`src/rtl/seg7_scan_ctrl.sv`:
```
// Time-multiplexed seven-segment scan controller with a frame-synchronous shadow register.
// Latency: seg_out/dig_sel are registered one cycle after idx/disp; a write is visible within DIGITS*SCAN_DIV cycles.
// Backpressure: wr_ready drops while a posted value waits for frame end; wr_valid is ignored meanwhile.
module seg7_scan_ctrl #(
   parameter int DIGITS         = 4,
   parameter int SCAN_DIV       = 1000,
   parameter bit LZ_SUPPRESS    = 1'b0,
   parameter bit SEG_ACTIVE_LOW = 1'b0,
   parameter bit DIG_ACTIVE_LOW = 1'b0
) (
   input  logic                  clk,
   input  logic                  rst_n,
   input  logic                  wr_valid,
   output logic                  wr_ready,
   input  logic [4*DIGITS-1:0]   wr_data,
   input  logic [DIGITS-1:0]     wr_dp,
   input  logic                  disp_en,
   output logic [7:0]            seg_out,
   output logic [DIGITS-1:0]     dig_sel,
   output logic                  frame_end
);

   localparam int CW = $clog2(SCAN_DIV);
   localparam int IW = (DIGITS > 1) ? $clog2(DIGITS) : 1;
   localparam logic [CW-1:0] CNT_LAST = CW'(SCAN_DIV - 1);
   localparam logic [IW-1:0] IDX_LAST = IW'(DIGITS - 1);

   logic [CW-1:0]       cnt;
   logic [IW-1:0]       idx;
   logic                term;
   logic                pending;
   logic [4*DIGITS-1:0] shadow;
   logic [4*DIGITS-1:0] disp;
   logic [DIGITS-1:0]   shadow_dp;
   logic [DIGITS-1:0]   disp_dp;
   logic [DIGITS-1:0]   blank;
   logic                zero_run;
   logic [3:0]          nibble;
   logic [7:0]          seg_nx;
   logic [DIGITS-1:0]   dig_nx;
   logic [7:0]          seg_q;
   logic [DIGITS-1:0]   dig_q;

   function automatic logic [7:0] hex_seg(input logic [3:0] n);
      case (n)
         4'h0: hex_seg = 8'hFC;
         4'h1: hex_seg = 8'h60;
         4'h2: hex_seg = 8'hDA;
         4'h3: hex_seg = 8'hF2;
         4'h4: hex_seg = 8'h66;
         4'h5: hex_seg = 8'hB6;
         4'h6: hex_seg = 8'hBE;
         4'h7: hex_seg = 8'hE0;
         4'h8: hex_seg = 8'hFE;
         4'h9: hex_seg = 8'hF6;
         4'hA: hex_seg = 8'hEE;
         4'hB: hex_seg = 8'h3E;
         4'hC: hex_seg = 8'h1A;
         4'hD: hex_seg = 8'h7A;
         4'hE: hex_seg = 8'h9E;
         default: hex_seg = 8'h8E;
      endcase
   endfunction

   assign term      = (cnt == CNT_LAST);
   assign frame_end = term && (idx == IDX_LAST);
   assign wr_ready  = !pending;

   always_ff @(posedge clk or negedge rst_n) begin
      if (!rst_n) begin
         cnt <= '0;
         idx <= '0;
      end else begin
         cnt <= term ? '0 : cnt + 1'b1;
         if (term)
            idx <= (idx == IDX_LAST) ? '0 : idx + 1'b1;
      end
   end

   // Commit and accept are mutually exclusive: one needs pending set, the other clear.
   always_ff @(posedge clk or negedge rst_n) begin
      if (!rst_n) begin
         pending   <= 1'b0;
         shadow    <= '0;
         shadow_dp <= '0;
         disp      <= '0;
         disp_dp   <= '0;
      end else if (frame_end && pending) begin
         disp      <= shadow;
         disp_dp   <= shadow_dp;
         pending   <= 1'b0;
      end else if (wr_valid && !pending) begin
         shadow    <= wr_data;
         shadow_dp <= wr_dp;
         pending   <= 1'b1;
      end
   end

   // Walk from the top digit down; a digit is blank while everything at or above it is zero with no dp.
   always_comb begin
      zero_run = 1'b1;
      blank    = '0;
      for (int i = DIGITS - 1; i >= 0; i--) begin
         zero_run = zero_run && (disp[4*i +: 4] == 4'h0) && !disp_dp[i];
         blank[i] = LZ_SUPPRESS && (i != 0) && zero_run;
      end
   end

   always_comb begin
      nibble    = disp[4*idx +: 4];
      seg_nx    = hex_seg(nibble);
      seg_nx[0] = disp_dp[idx];
      if (blank[idx])
         seg_nx = 8'h00;
      dig_nx      = '0;
      dig_nx[idx] = 1'b1;
   end

   always_ff @(posedge clk or negedge rst_n) begin
      if (!rst_n) begin
         seg_q <= '0;
         dig_q <= '0;
      end else begin
         seg_q <= disp_en ? seg_nx : 8'h00;
         dig_q <= disp_en ? dig_nx : '0;
      end
   end

   assign seg_out = seg_q ^ {8{SEG_ACTIVE_LOW}};
   assign dig_sel = dig_q ^ {DIGITS{DIG_ACTIVE_LOW}};

endmodule

```
`config.mk`:
```
export PLATFORM = ihp-sg13g2
export DESIGN_NAME = seg7_scan_ctrl
export DESIGN_NICKNAME = d
export VERILOG_FILES = /design/src/rtl/seg7_scan_ctrl.sv
export SDC_FILE = /design/constraint.sdc
export NUM_CORES = 1
export LEC_CHECK = 0
export BUFFER_PORTS_ARGS = -buffer_cell sg13g2_buf_2
export CORE_MARGIN = 20
export CORE_UTILIZATION = 40
export CTS_CLUSTER_SIZE = 7
export DETAILED_ROUTE_END_ITERATION = 6
export SETUP_SLACK_MARGIN = 0.2
export SLEW_MARGIN = 40
export SYNTH_ARGS = -nofsm -noshare
export SYNTH_HDL_FRONTEND = slang
export SYNTH_SLANG_ARGS = --single-unit
```
`constraint.sdc`:
```
create_clock -name clk -period 1.88 [get_ports clk]
set_input_delay 0.094 -clock clk [delete_from_list [all_inputs] [get_ports clk]]
set_output_delay 0.094 -clock clk [all_outputs]
set_load 0.01 [all_outputs]
```
==> impl_results.html, run 1 <==
<table>
<tr><th>Metric</th><th>Value</th></tr>
<tr><th colspan="2">Synth</th></tr>
<tr><td>Portion of the post-synthesis area used by sequential elements</td><td>0.631</td></tr>
<tr><td>Cell Area, Synth</td><td>a little over 5000 um2</td></tr>
<tr><td>Leading post-synthesis cells by cell area</td><td>sg13g2_dfrbpq_1 (63%), sg13g2_mux2_1 (14%), sg13g2_mux4_1 (3.8%)</td></tr>
<tr><td>Warnings from Yosys</td><td>1</td></tr>
<tr><td>Library cell occupying the most area in the post-synthesis netlist</td><td>sg13g2_dfrbpq_1</td></tr>
<tr><td>Average instance area after synthesis</td><td>about 25 um2</td></tr>
<tr><td>Flip-flop cell with the highest count after synthesis</td><td>sg13g2_dfrbpq_1</td></tr>
<tr><td>Yosys top cell area share</td><td>0.631</td></tr>
<tr><td>Post-Synthesis Net Count</td><td>between 200 and 250</td></tr>
<tr><td>Post-Syn Instances</td><td>200</td></tr>
<tr><td>FF+latch count, synth</td><td>65</td></tr>
<tr><td>Unique masters post-synth</td><td>27</td></tr>
<tr><th colspan="2">Global routing</th></tr>
<tr><td>First-pass GRT wire length</td><td>11.9 mm</td></tr>
<tr><td>Layer carrying the most global-route usage</td><td>Metal2</td></tr>
<tr><td>Pin count of the biggest net entering global routing</td><td>17</td></tr>
<tr><td>GR Layer Usage Metal3</td><td>0.0787</td></tr>
<tr><td>Grt ovf</td><td>0</td></tr>
<tr><td>Global-route track usage on Metal2</td><td>0.114</td></tr>
<tr><td>GR Metal4 Demand/Resource</td><td>0</td></tr>
<tr><td>GRT Resource Usage Total</td><td>0.0472</td></tr>
<tr><td>Via count of the first global-routing pass</td><td>approximately 1900</td></tr>
<tr><td>Number of antenna violations at the first check in global routing</td><td>0</td></tr>
<tr><th colspan="2">Outcome</th></tr>
<tr><td>Violations in the final reports</td><td>max-fanout violations</td></tr>
<tr><td>Result of the run</td><td>complete, but fails checks</td></tr>
<tr><th colspan="2">Die</th></tr>
<tr><td>Site Rows</td><td>28</td></tr>
<tr><td>Chip Width</td><td>152 um</td></tr>
<tr><td>Number of tap instances</td><td>0</td></tr>
<tr><td>Die span in y</td><td>between 150 and 200 um</td></tr>
<tr><td>I/O pin count</td><td>38</td></tr>
<tr><td>Total Die Area</td><td>around 23000 um2</td></tr>
<tr><td>Placeable core region</td><td>approximately 12000 um2</td></tr>
<tr><td>Starting density of the core</td><td>0.426</td></tr>
<tr><th colspan="2">STA</th></tr>
<tr><td>Max-slew violations</td><td>0</td></tr>
<tr><td>Setup TNS</td><td>0 ns</td></tr>
<tr><td>Pins over their fanout limit</td><td>1</td></tr>
<tr><td>Hold Slack</td><td>between 0.2 and 0.3 ns</td></tr>
<tr><td>Worst Max-Slew Pin Slew</td><td>roughly 0.28 ns</td></tr>
<tr><td>Rel. slew slack</td><td>0.888</td></tr>
<tr><td>Setup repair after global routing missed its margin</td><td>no</td></tr>
<tr><td>Shortest clock period the worst path allows after layout</td><td>between 1 and 1.5 ns</td></tr>
<tr><td>Setup skew after layout</td><td>0.00566 ns</td></tr>
<tr><td>Final worst setup slack</td><td>just over 0.5 ns</td></tr>
<tr><td>Highest clock rate</td><td>roughly 730 MHz</td></tr>
<tr><td>Total of endpoints with negative setup slack in the final report</td><td>0</td></tr>
<tr><td>Count of endpoints failing hold in the final timing report</td><td>0</td></tr>
<tr><td>Period utilization</td><td>0.725</td></tr>
<tr><th colspan="2">Setup path</th></tr>
<tr><td>WP data arrival</td><td>between 1 and 1.5 ns</td></tr>
<tr><td>Longest individual stage delay on the worst path</td><td>approximately 0.29 ns</td></tr>
<tr><td>Required time of the critical path</td><td>~1.8 ns</td></tr>
<tr><td>Family with the most delay on the worst path</td><td>simple AND/OR/NAND/NOR gates</td></tr>
<tr><td>Setup Crit Path Kind</td><td>flop to output pin</td></tr>
<tr><td>WP buf/inv</td><td>1</td></tr>
<tr><td>CP Capture Type</td><td>output pin</td></tr>
<tr><td>Critical-path top delay cell</td><td>sg13g2_and4_1</td></tr>
<tr><td>Largest fanout of any net on the critical path</td><td>8</td></tr>
<tr><td>Startpoint class of the critical path</td><td>flop</td></tr>
<tr><td>Most repeated library cell on the critical path</td><td>sg13g2_and3_1</td></tr>
<tr><td>Cells traversed along the worst timing path</td><td>and3_1 &gt; and4_1 &gt; and3_1 &gt; buf_2</td></tr>
<tr><th colspan="2">Job</th></tr>
<tr><td>Maximum capacitance violations</td><td>0</td></tr>
<tr><th colspan="2">Worst hold path</th></tr>
<tr><td>Min-delay worst type</td><td>flop to flop</td></tr>
<tr><th colspan="2">Pwr</th></tr>
<tr><td>Total Power</td><td>~3000 uW</td></tr>
<tr><td>Standby leakage power</td><td>between 0.3 and 0.4 uW</td></tr>
<tr><td>Power per cell area</td><td>between 400 and 500 nW/um2</td></tr>
<tr><td>Peak supply drop</td><td>roughly 0.0029 V</td></tr>
<tr><th colspan="2">Routing</th></tr>
<tr><td>Routed length per placed instance</td><td>~25 um</td></tr>
<tr><td>Routed wire length</td><td>approximately 7.6 mm</td></tr>
<tr><td>Metal3 wire len</td><td>between 3 and 4 mm</td></tr>
<tr><td>Count of unresolved DRC violations after routing</td><td>0</td></tr>
<tr><td>Residual antenna-violating net count after detailed routing</td><td>0</td></tr>
<tr><td>Number of vias per cell after detailed routing</td><td>5.76</td></tr>
<tr><td>Detailed Route Iter0 Violations</td><td>between 80 and 90</td></tr>
<tr><td>Number of vias after detailed routing</td><td>around 1700</td></tr>
<tr><td>WL Metal4</td><td>between 20 and 30 um</td></tr>
<tr><td>Length of routed wiring on Metal2</td><td>between 3 and 4 mm</td></tr>
<tr><td>Pre-Repair DR Iteration Count</td><td>4</td></tr>
<tr><th colspan="2">Clock tree</th></tr>
<tr><td>TritonCTS sink count</td><td>65</td></tr>
<tr><td>Clock Pin Slew Worst Setup and Hold Paths</td><td>0.03 ns</td></tr>
<tr><td>Post_cts resized</td><td>0</td></tr>
<tr><td>Count of buffers added by post-CTS timing repair for setup</td><td>0</td></tr>
<tr><td>Hold buffer count at CTS</td><td>23</td></tr>
<tr><td>Clock latency reported for the late side of the worst-skew pair</td><td>~0.33 ns</td></tr>
<tr><td>Maximum buffer depth of the clock tree</td><td>2</td></tr>
<tr><td>Total CTS buffers</td><td>17</td></tr>
<tr><td>Clock tree from TritonCTS</td><td>built</td></tr>
<tr><td>Root cell of the clock tree</td><td>sg13g2_buf_4</td></tr>
<tr><td>Clock H-tree levels</td><td>4</td></tr>
<tr><th colspan="2">Final layout</th></tr>
<tr><td>Share of final-layout standard cells stronger than drive strength 1</td><td>0.196</td></tr>
<tr><td>Final net count</td><td>about 310</td></tr>
<tr><td>Count of antenna diodes in the layout</td><td>0</td></tr>
<tr><td>Fill cells</td><td>629</td></tr>
<tr><td>Synthesis-to-layout area growth</td><td>23.7%</td></tr>
<tr><td>Sequential cell area</td><td>~3200 um2</td></tr>
<tr><td>Total area of multi-input combinational cells</td><td>~1700 um2</td></tr>
<tr><th colspan="2">Placed design</th></tr>
<tr><td>Final weighted congestion in routability-driven placement</td><td>around 0.52</td></tr>
<tr><td>Detailed-placement wirelength estimate</td><td>5.23 mm</td></tr>
<tr><td>IO buf count</td><td>37</td></tr>
<tr><td>Placement-stage worst setup slack</td><td>0.537 ns</td></tr>
</table>
[cells in the mapped netlist, drive strengths merged (5+ instances only)]
cell    instances
dfrbpq         65
xor2            8
nor2           12
nand2           5
mux4            5
o21ai           7
inv             7
mux2           41
and3            5
buf            11
[cell usage in the layout, fill, tap and decap left out]
cell | Yosys | final
sg13g2_a21o_1 | 1 | 1
sg13g2_a21oi_1 | 4 | 4
sg13g2_a221oi_1 | 4 | 4
sg13g2_and2_1 | 4 | 4
sg13g2_and3_1 | 4 | 4
sg13g2_and3_2 | 1 | 1
sg13g2_and4_1 | 2 | 2
sg13g2_buf_1 | 4 | 18
sg13g2_buf_2 | 3 | 38
sg13g2_buf_4 | 1 | 2
sg13g2_buf_8 | 3 | 16
sg13g2_dfrbpq_1 | 65 | 65
sg13g2_dlygate4sd3_1 | 0 | 23
sg13g2_inv_1 | 7 | 22
sg13g2_mux2_1 | 40 | 40
sg13g2_mux2_2 | 1 | 1
sg13g2_mux4_1 | 5 | 5
sg13g2_nand2_1 | 5 | 5
sg13g2_nand2b_1 | 2 | 2
sg13g2_nand3_1 | 3 | 3
sg13g2_nand4_1 | 4 | 4
sg13g2_nor2_1 | 11 | 11
sg13g2_nor2_2 | 1 | 1
sg13g2_nor2b_1 | 4 | 4
sg13g2_nor3_1 | 2 | 2
sg13g2_o21ai_1 | 7 | 7
sg13g2_xnor2_1 | 4 | 4
sg13g2_xor2_1 | 8 | 8
[worst reg2reg max path, delay by kind of cell (launching register included)]
kind / cells / stage delay (ns)
DFF: 1 / 0.22
and+or+nand+nor: 3 / 0.57
buffers and inverters: 1 / 0.24
muxes: 1 / 0.22
[path summary, 6_finish.rpt]
check / from / to / slack, ns / depth (start not counted)
hold reg to reg: cnt[9] / cnt[9] / 0.30 / 1
max in group asynchronous: rst_n / cnt[9] / 0.95 / 5
min in group asynchronous: rst_n / shadow[9] / 0.32 / 2
hold / removal: cnt[9] / cnt[9] / 0.30 / 1
setup reg to reg: cnt[6] / disp[1] / 0.52 / 5
setup / recovery: cnt[6] / frame_end / 0.52 / 4
[sequential cells by signal, summed over array words and instances, names as in the netlist]
| register | flops |
|---|---|
| cnt | 10 |
| seg_out | 8 |
| shadow_dp | 4 |
| dig_sel | 4 |
| idx | 2 |
| disp_dp | 4 |
| shadow | 16 |
| pending | 1 |
| disp | 16 |
[metrics by stage]
stage | cell area (um2) | std cells | utilization
floorplan | 5040 | 200 | -
global placement | 5390 | 246 | 0.456
detailed placement | 5390 | 246 | 0.456
CTS | 6240 | 301 | 0.527
global route | 6240 | 301 | 0.527
finish | 6240 | 301 | 0.527
[power breakdown]
part,total (uW),internal [uW],switching [uW]
sequential,1890,1880,8.70
clock,1060,664,398
combinational,90.7,55.7,34.9
[metal layers]
layer | part of all wire | vias up
Metal3 | 0.48 | 10
Metal1 | - | 950
Metal5 | 0 | -
Metal4 | 0.0034 | 0
Metal2 | 0.52 | 774
[logic make-up after synthesis]
| kind of cell | Yosys count | synth area share |
|---|---|---|
| AOI/OAI and AO/OA | 16 | 0.0338 |
| and+or+nand+nor | 43 | 0.0791 |
| buffers and inverters | 18 | 0.0356 |
| DFF | 65 | 0.631 |
| xor gates and xnor gates | 12 | 0.0345 |
| muxes | 46 | 0.186 |
[cell type report]
class | instances | share of cell area
clock inverters | 15 | 0.0131
repair buffers | 80 | 0.139
clock buffers | 17 | 0.0628
multi-input cells | 117 | 0.269
inverters | 7 | 0.00610
flip-flops and latches | 65 | 0.510
Power figures use the tool's default switching activity.
==> run 2, diff against run 1 <==
- clock period: 1.88 -> 1.1 ns (I/O delays scaled with it)
==> run 2 against run 1 <==
Effect of this change:
- the flow finishes with violations (max-fanout violations, negative setup slack)
- hold slack got worse by 0.022 ns
- global-route usage increased by 0.47 points
- total power increased by 71%
- cell count increased by 20%
- highest routed layer unchanged
==> impl_results.html, run 2 (same netlist as run 1, synthesis figures left out) <==
<table>
<tr><th>Metric</th><th>Value</th></tr>
<tr><th colspan="2">Setup path</th></tr>
<tr><td>Most repeated library cell on the critical path</td><td>sg13g2_buf_1</td></tr>
<tr><td>Critical-path top delay cell</td><td>sg13g2_dfrbpq_1</td></tr>
<tr><td>Reg2reg start</td><td>cnt[8]</td></tr>
<tr><td>Cells traversed along the worst timing path</td><td>and3_1 &gt; buf_2 &gt; buf_1 &gt; buf_1 &gt; buf_2 &gt; buf_1 &gt; buf_1 &gt; buf_1 &gt; buf_1 &gt; nand4_1 &gt; nand3_1 &gt; o21ai_1</td></tr>
<tr><td>Startpoint class of the critical path</td><td>flop</td></tr>
<tr><td>Setup Crit Path Kind</td><td>flop to flop</td></tr>
<tr><td>Worst Reg-to-Reg Cells</td><td>12</td></tr>
<tr><td>Crit path from</td><td>cnt[8]</td></tr>
<tr><td>Required time of the critical path</td><td>1.31 ns</td></tr>
<tr><td>CP Capture Type</td><td>flop</td></tr>
<tr><td>Longest individual stage delay on the worst path</td><td>0.18 ns</td></tr>
<tr><td>Largest fanout of any net on the critical path</td><td>2</td></tr>
<tr><td>WP data arrival</td><td>about 1.5 ns</td></tr>
<tr><th colspan="2">Routing</th></tr>
<tr><td>Number of vias per cell after detailed routing</td><td>between 5 and 6</td></tr>
<tr><td>Count of unresolved DRC violations after routing</td><td>0</td></tr>
<tr><td>Metal3 wire len</td><td>about 3.6 mm</td></tr>
<tr><td>Detailed Route Iter0 Violations</td><td>between 100 and 150</td></tr>
<tr><td>WL Metal4</td><td>181 um</td></tr>
<tr><td>Length of routed wiring on Metal2</td><td>4.82 mm</td></tr>
<tr><td>Routed length per placed instance</td><td>about 24 um</td></tr>
<tr><td>Pre-Repair DR Iteration Count</td><td>4</td></tr>
<tr><td>Residual antenna-violating net count after detailed routing</td><td>0</td></tr>
<tr><td>Number of vias after detailed routing</td><td>a little under 2000</td></tr>
<tr><td>Routed wire length</td><td>8.64 mm</td></tr>
<tr><th colspan="2">Final layout</th></tr>
<tr><td>Synthesis-to-layout area growth</td><td>40.1%</td></tr>
<tr><td>Commonest cells after routing, fill and taps aside</td><td>sg13g2_dfrbpq_1 (61), sg13g2_buf_2 (60), sg13g2_buf_1 (41)</td></tr>
<tr><td>Count of antenna diodes in the layout</td><td>0</td></tr>
<tr><td>Share of final-layout standard cells stronger than drive strength 1</td><td>0.324</td></tr>
<tr><td>Final core utilization</td><td>0.597</td></tr>
<tr><td>Most common library cell in the layout ignoring fill and taps</td><td>sg13g2_dfrbpq_1</td></tr>
<tr><td>Largest registers</td><td>disp: 16 flops, shadow: 16 flops, cnt: 10 flops</td></tr>
<tr><td>Fill cells</td><td>583</td></tr>
<tr><td>Final net count</td><td>372</td></tr>
<tr><td>Number of cells in the finished layout apart from fillers</td><td>361</td></tr>
<tr><td>Area of all placed cells without fillers</td><td>slightly above 7000 um2</td></tr>
<tr><th colspan="2">STA</th></tr>
<tr><td>Rel. slew slack</td><td>0.918</td></tr>
<tr><td>Final worst setup slack</td><td>-0.158 ns</td></tr>
<tr><td>Pins over their fanout limit</td><td>1</td></tr>
<tr><td>Setup repair after global routing missed its margin</td><td>yes</td></tr>
<tr><td>Period utilization</td><td>1.14</td></tr>
<tr><td>Worst Max-Slew Pin Slew</td><td>0.205 ns</td></tr>
<tr><td>Setup TNS</td><td>-0.818 ns</td></tr>
<tr><td>Max-slew violations</td><td>0</td></tr>
<tr><td>Total of endpoints with negative setup slack in the final report</td><td>22</td></tr>
<tr><td>Count of endpoints failing hold in the final timing report</td><td>0</td></tr>
<tr><td>Highest clock rate</td><td>about 800 MHz</td></tr>
<tr><td>Setup skew after layout</td><td>about 0.0044 ns</td></tr>
<tr><td>Shortest clock period the worst path allows after layout</td><td>between 1 and 1.5 ns</td></tr>
<tr><th colspan="2">Placed design</th></tr>
<tr><td>Detailed-placement wirelength estimate</td><td>about 5.6 mm</td></tr>
<tr><td>Cells after DPL</td><td>between 200 and 300</td></tr>
<tr><td>IO buf count</td><td>37</td></tr>
<tr><td>Area post-placement</td><td>around 5600 um2</td></tr>
<tr><td>Final weighted congestion in routability-driven placement</td><td>roughly 0.52</td></tr>
<tr><th colspan="2">Clock tree</th></tr>
<tr><td>Clock Pin Slew Worst Setup and Hold Paths</td><td>about 0.03 ns</td></tr>
<tr><td>Clock latency reported for the late side of the worst-skew pair</td><td>around 0.33 ns</td></tr>
<tr><td>Maximum buffer depth of the clock tree</td><td>2</td></tr>
<tr><td>TritonCTS sink count</td><td>65</td></tr>
<tr><td>Total CTS buffers</td><td>17</td></tr>
<tr><td>Root cell of the clock tree</td><td>sg13g2_buf_4</td></tr>
<tr><td>Clock H-tree levels</td><td>4</td></tr>
<tr><td>Clock tree from TritonCTS</td><td>built</td></tr>
<tr><th colspan="2">Global routing</th></tr>
<tr><td>Grt ovf</td><td>0</td></tr>
<tr><td>Via count of the first global-routing pass</td><td>around 2100</td></tr>
<tr><td>Number of antenna violations at the first check in global routing</td><td>0</td></tr>
<tr><td>First-pass GRT wire length</td><td>approximately 13 mm</td></tr>
<tr><td>GRT Resource Usage Total</td><td>0.0519</td></tr>
<tr><td>Pin count of the biggest net entering global routing</td><td>17</td></tr>
<tr><th colspan="2">Die</th></tr>
<tr><td>Number of tap instances</td><td>0</td></tr>
<tr><td>Chip Width</td><td>152 um</td></tr>
<tr><td>I/O pin count</td><td>38</td></tr>
<tr><td>Placeable core region</td><td>around 12000 um2</td></tr>
<tr><td>Die span in y</td><td>roughly 150 um</td></tr>
<tr><td>Site Rows</td><td>28</td></tr>
<tr><td>Starting density of the core</td><td>0.426</td></tr>
<tr><td>Total Die Area</td><td>23200 um2</td></tr>
<tr><th colspan="2">Outcome</th></tr>
<tr><td>Result of the run</td><td>complete, but fails checks</td></tr>
<tr><td>Violations in the final reports</td><td>max-fanout violations, negative setup slack</td></tr>
<tr><th colspan="2">Pwr</th></tr>
<tr><td>Standby leakage power</td><td>0.361 uW</td></tr>
<tr><td>Power per cell area</td><td>738 nW/um2</td></tr>
<tr><td>Total Power</td><td>around 5200 uW</td></tr>
<tr><td>Peak supply drop</td><td>around 0.0085 V</td></tr>
<tr><th colspan="2">Worst hold path</th></tr>
<tr><td>Min-delay worst type</td><td>input port to flop</td></tr>
<tr><td>Worst Hold Path Cells</td><td>3</td></tr>
<tr><td>Source of the worst hold timing path</td><td>wr_dp[3]</td></tr>
<tr><th colspan="2">Job</th></tr>
<tr><td>Maximum capacitance violations</td><td>0</td></tr>
</table>
## run 2: final timing paths
| check | end | slack (ns) |
|---|---|---|
| worst max-delay path | cnt[9] | -0.16 |
| worst min-delay path | shadow_dp[3] | 0.27 |
| min in group asynchronous | cnt[1] | 0.31 |
| worst max register to register | cnt[9] | -0.16 |
| max in group asynchronous | disp[6] | 0.42 |
| worst min register to register | disp[7] | 0.31 |
## run 2: repair_timing
action,in CTS,in global routing
endpoints found under the setup margin,36,53
hold buffers,23,0
setup buffers,36,6
pin swaps,17,15
gates resized for setup,37,17
endpoints found under the hold margin,30,0
## run 2: power breakdown
part / internal, uW / switching (uW) / total (uW)
Sequential: 3220 / 13.7 / 3230
Clock: 1140 / 694 / 1830
Combinational: 96.1 / 59.4 / 156
Total: 4450 / 767 / 5210
## run 2: routing by layer
metal,part of all wire,track usage,vias to the layer above
Metal1,-,-,1078
Metal2,0.56,0.130,854
Metal3,0.42,0.0829,29
Metal4,0.021,0,0
Metal5,0,0,-
## run 2: critical path, delay by kind of cell (launching register included)
family	cells	cell delay, ns
DFF	1	0.18
buffers and inverters	8	0.53
AOI/OAI and AO/OA	1	0.05
and+or+nand+nor	3	0.37
## run 2: stage by stage
step	hold WS, ns	setup slack, ns
2_1_floorplan	0.142	0.0937
3_3_place_gp	0.245	0.0342
3_5_place_dp	0.244	-0.0179
4_1_cts	0.257	-0.105
5_1_grt	0.249	-0.266
6_report	0.274	-0.158
## run 2: cell type report
cell class,instances,area (um2),share of cell area
Inverter,7,45.4,0.00642
Sequential cell,65,3190,0.452
Multi-Input combinational cell,117,1740,0.246
Clock buffer,17,392,0.0555
Clock inverter,15,81.6,0.0116
Timing Repair Buffer,140,1620,0.229
==> run 3, diff against run 2 <==
- SETUP_SLACK_MARGIN: 0.2 -> not set
==> run 3 against run 2 <==
Effect of this change:
- critical endpoint is now frame_end
- the flow still finishes with violations (max-fanout violations, negative setup slack)
- via count down 6.9%
- sequential share of layout area rose by 2.8 points
- sequential cell count unchanged
- first-iteration DRC count fell by 65%
- total power is 0.26% lower
- die area did not move
- register-to-register slack better by 0.11 ns
- sequential power hardly changed
- clock-buffer cell count stayed put
- final area decreased by 5.9%
==> impl_results.html, run 3 (same netlist as run 1, synthesis figures left out) <==
<table>
<tr><th>Metric</th><th>Value</th></tr>
<tr><th colspan="2">Outcome</th></tr>
<tr><td>Result of the run</td><td>complete, but fails checks</td></tr>
<tr><td>Violations in the final reports</td><td>max-fanout violations, negative setup slack</td></tr>
<tr><th colspan="2">STA</th></tr>
<tr><td>Setup skew after layout</td><td>between 0.004 and 0.005 ns</td></tr>
<tr><td>Final worst setup slack</td><td>-0.0818 ns</td></tr>
<tr><td>Pins over their fanout limit</td><td>1</td></tr>
<tr><td>Count of endpoints failing hold in the final timing report</td><td>0</td></tr>
<tr><td>Max-slew violations</td><td>0</td></tr>
<tr><td>Setup TNS</td><td>-0.760 ns</td></tr>
<tr><td>Total of endpoints with negative setup slack in the final report</td><td>19</td></tr>
<tr><td>Setup repair after global routing missed its margin</td><td>yes</td></tr>
<tr><td>Rel. slew slack</td><td>0.915</td></tr>
<tr><td>Shortest clock period the worst path allows after layout</td><td>between 1 and 1.5 ns</td></tr>
<tr><td>Period utilization</td><td>1.07</td></tr>
<tr><td>Highest clock rate</td><td>roughly 850 MHz</td></tr>
<tr><td>Worst Max-Slew Pin Slew</td><td>around 0.21 ns</td></tr>
<tr><th colspan="2">Setup path</th></tr>
<tr><td>Largest fanout of any net on the critical path</td><td>2</td></tr>
<tr><td>Stages on worst setup path</td><td>5</td></tr>
<tr><td>Startpoint class of the critical path</td><td>flop</td></tr>
<tr><td>CP Capture Type</td><td>output pin</td></tr>
<tr><td>Family with the most delay on the worst path</td><td>simple AND/OR/NAND/NOR gates</td></tr>
<tr><td>Setup Crit Path Kind</td><td>flop to output pin</td></tr>
<tr><td>Endpoint of the lowest-slack register-to-register path</td><td>disp_dp[2]</td></tr>
<tr><td>Reg2reg start</td><td>cnt[0]</td></tr>
<tr><td>Reg-to-reg slack, setup</td><td>-0.05 ns</td></tr>
<tr><td>WP buf/inv</td><td>2</td></tr>
<tr><td>Longest individual stage delay on the worst path</td><td>between 0.15 and 0.2 ns</td></tr>
<tr><td>Cells traversed along the worst timing path</td><td>and3_2 &gt; buf_2 &gt; and4_2 &gt; and3_1 &gt; buf_2</td></tr>
<tr><td>Worst Reg-to-Reg Cells</td><td>7</td></tr>
<tr><td>Critical-path top delay cell</td><td>sg13g2_dfrbpq_1</td></tr>
<tr><td>Crit path from</td><td>cnt[0]</td></tr>
<tr><td>Required time of the critical path</td><td>~1.0 ns</td></tr>
<tr><td>Most repeated library cell on the critical path</td><td>sg13g2_buf_2</td></tr>
<tr><td>WP data arrival</td><td>1.13 ns</td></tr>
<tr><th colspan="2">Placed design</th></tr>
<tr><td>Detailed-placement wirelength estimate</td><td>about 5.7 mm</td></tr>
<tr><td>Cells after DPL</td><td>270</td></tr>
<tr><td>Area post-placement</td><td>between 5000 and 6000 um2</td></tr>
<tr><td>Final weighted congestion in routability-driven placement</td><td>0.526</td></tr>
<tr><td>IO buf count</td><td>37</td></tr>
<tr><th colspan="2">Job</th></tr>
<tr><td>Maximum capacitance violations</td><td>0</td></tr>
<tr><th colspan="2">Die</th></tr>
<tr><td>Number of tap instances</td><td>0</td></tr>
<tr><td>Placeable core region</td><td>about 12000 um2</td></tr>
<tr><td>Site Rows</td><td>28</td></tr>
<tr><td>Chip Width</td><td>about 150 um</td></tr>
<tr><td>I/O pin count</td><td>38</td></tr>
<tr><td>Total Die Area</td><td>23200 um2</td></tr>
<tr><td>Die span in y</td><td>between 150 and 200 um</td></tr>
<tr><td>Starting density of the core</td><td>0.426</td></tr>
<tr><th colspan="2">Final layout</th></tr>
<tr><td>Count of antenna diodes in the layout</td><td>0</td></tr>
<tr><td>Largest registers</td><td>disp: 16 flops, shadow: 16 flops, cnt: 10 flops</td></tr>
<tr><td>Share of final-layout standard cells stronger than drive strength 1</td><td>0.242</td></tr>
<tr><td>Number of cells in the finished layout apart from fillers</td><td>between 300 and 400</td></tr>
<tr><td>Most common library cell in the layout ignoring fill and taps</td><td>sg13g2_dfrbpq_1</td></tr>
<tr><td>Area of all placed cells without fillers</td><td>6650 um2</td></tr>
<tr><td>Final net count</td><td>346</td></tr>
<tr><td>Commonest cells after routing, fill and taps aside</td><td>sg13g2_dfrbpq_1 (62), sg13g2_buf_2 (49), sg13g2_mux2_1 (40)</td></tr>
<tr><td>Synthesis-to-layout area growth</td><td>31.8%</td></tr>
<tr><th colspan="2">Pwr</th></tr>
<tr><td>Peak supply drop</td><td>0.0137 V</td></tr>
<tr><td>Standby leakage power</td><td>about 0.38 uW</td></tr>
<tr><td>Power per cell area</td><td>782 nW/um2</td></tr>
<tr><th colspan="2">Routing</th></tr>
<tr><td>Number of vias after detailed routing</td><td>around 1800</td></tr>
<tr><td>Pre-Repair DR Iteration Count</td><td>4</td></tr>
<tr><td>Routed length per placed instance</td><td>24.4 um</td></tr>
<tr><td>Routed wire length</td><td>between 8 and 9 mm</td></tr>
<tr><td>Number of vias per cell after detailed routing</td><td>approximately 5.4</td></tr>
<tr><td>Count of unresolved DRC violations after routing</td><td>0</td></tr>
<tr><td>Detailed Route Iter0 Violations</td><td>41</td></tr>
<tr><td>Residual antenna-violating net count after detailed routing</td><td>0</td></tr>
<tr><th colspan="2">Global routing</th></tr>
<tr><td>First-pass GRT wire length</td><td>12.7 mm</td></tr>
<tr><td>Grt ovf</td><td>0</td></tr>
<tr><td>Number of antenna violations at the first check in global routing</td><td>0</td></tr>
<tr><td>Via count of the first global-routing pass</td><td>about 2000</td></tr>
<tr><td>Pin count of the biggest net entering global routing</td><td>17</td></tr>
<tr><td>GRT Resource Usage Total</td><td>0.0496</td></tr>
<tr><th colspan="2">Clock tree</th></tr>
<tr><td>Root cell of the clock tree</td><td>sg13g2_buf_4</td></tr>
<tr><td>Clock Pin Slew Worst Setup and Hold Paths</td><td>around 0.040 ns</td></tr>
<tr><td>TritonCTS sink count</td><td>65</td></tr>
<tr><td>Maximum buffer depth of the clock tree</td><td>2</td></tr>
<tr><td>Total CTS buffers</td><td>17</td></tr>
<tr><td>Clock latency reported for the late side of the worst-skew pair</td><td>~0.33 ns</td></tr>
<tr><td>Clock tree from TritonCTS</td><td>built</td></tr>
<tr><td>Clock H-tree levels</td><td>4</td></tr>
<tr><th colspan="2">Worst hold path</th></tr>
<tr><td>Min-delay worst type</td><td>input port to async pin</td></tr>
</table>
-- run 3: worst register-to-register path, stage delays in order, from the launching register on --
cell             delay [ns]
sg13g2_dfrbpq_1        0.18
sg13g2_and3_2          0.14
sg13g2_buf_1           0.07
sg13g2_nand4_1         0.17
sg13g2_nor2_2          0.12
sg13g2_buf_8           0.12
sg13g2_buf_1           0.08
sg13g2_mux2_1          0.15
-- run 3: routing by layer --
layer,vias up,part of all wire,track usage,routed length (um)
Metal4,0,0.0042,0,34
Metal5,-,0,0,0
Metal1,1023,-,-,-
Metal2,791,0.54,0.121,4430
Metal3,11,0.45,0.0822,3700
-- run 3: repair_timing --
item                       in CTS  in global routing
resized for setup               9                  8
hold endpoints to repair       26                  0
hold buffers                   22                  0
setup endpoints to repair      17                 25
setup buffers                   7                  4
pin swaps                       6                  2
-- run 3: worst max-delay path by stage --
stage            endpoint  slack (ns)
2_1_floorplan     disp[0]        0.08
3_3_place_gp   seg_out[6]       0.006
3_5_place_dp   seg_out[6]       -0.05
4_1_cts         frame_end       -0.11
5_1_grt         frame_end       -0.15
6_report        frame_end       -0.08
-- run 3: power by group --
part	total, uW	internal, uW	switching [uW]
Combinational	154	93.9	59.7
Sequential	3230	3210	14.3
Clock	1820	1130	683
-- run 3: cell type report --
| type | instances | area (um2) |
|---|---|---|
| Clock buffer | 17 | 392 |
| Timing Repair Buffer | 114 | 1260 |
| Multi-Input combinational cell | 117 | 1680 |
| Inverter | 7 | 38.1 |
| Fill cell | 604 | 5190 |
| Sequential cell | 65 | 3190 |
| Clock inverter | 15 | 81.6 |
-- run 3: stage by stage --
stage / hold WS, ns / util / setup slack, ns / power, uW
after detailed placement: 0.241 / 0.476 / -0.0499 / 3360
after global routing: 0.0876 / 0.562 / -0.150 / 5360
after global placement: 0.241 / 0.476 / 0.00636 / 3360
final: 0.101 / 0.562 / -0.0818 / 5200
after floorplan: 0.142 / - / 0.0762 / 3280
after CTS: 0.0851 / 0.555 / -0.106 / 5240
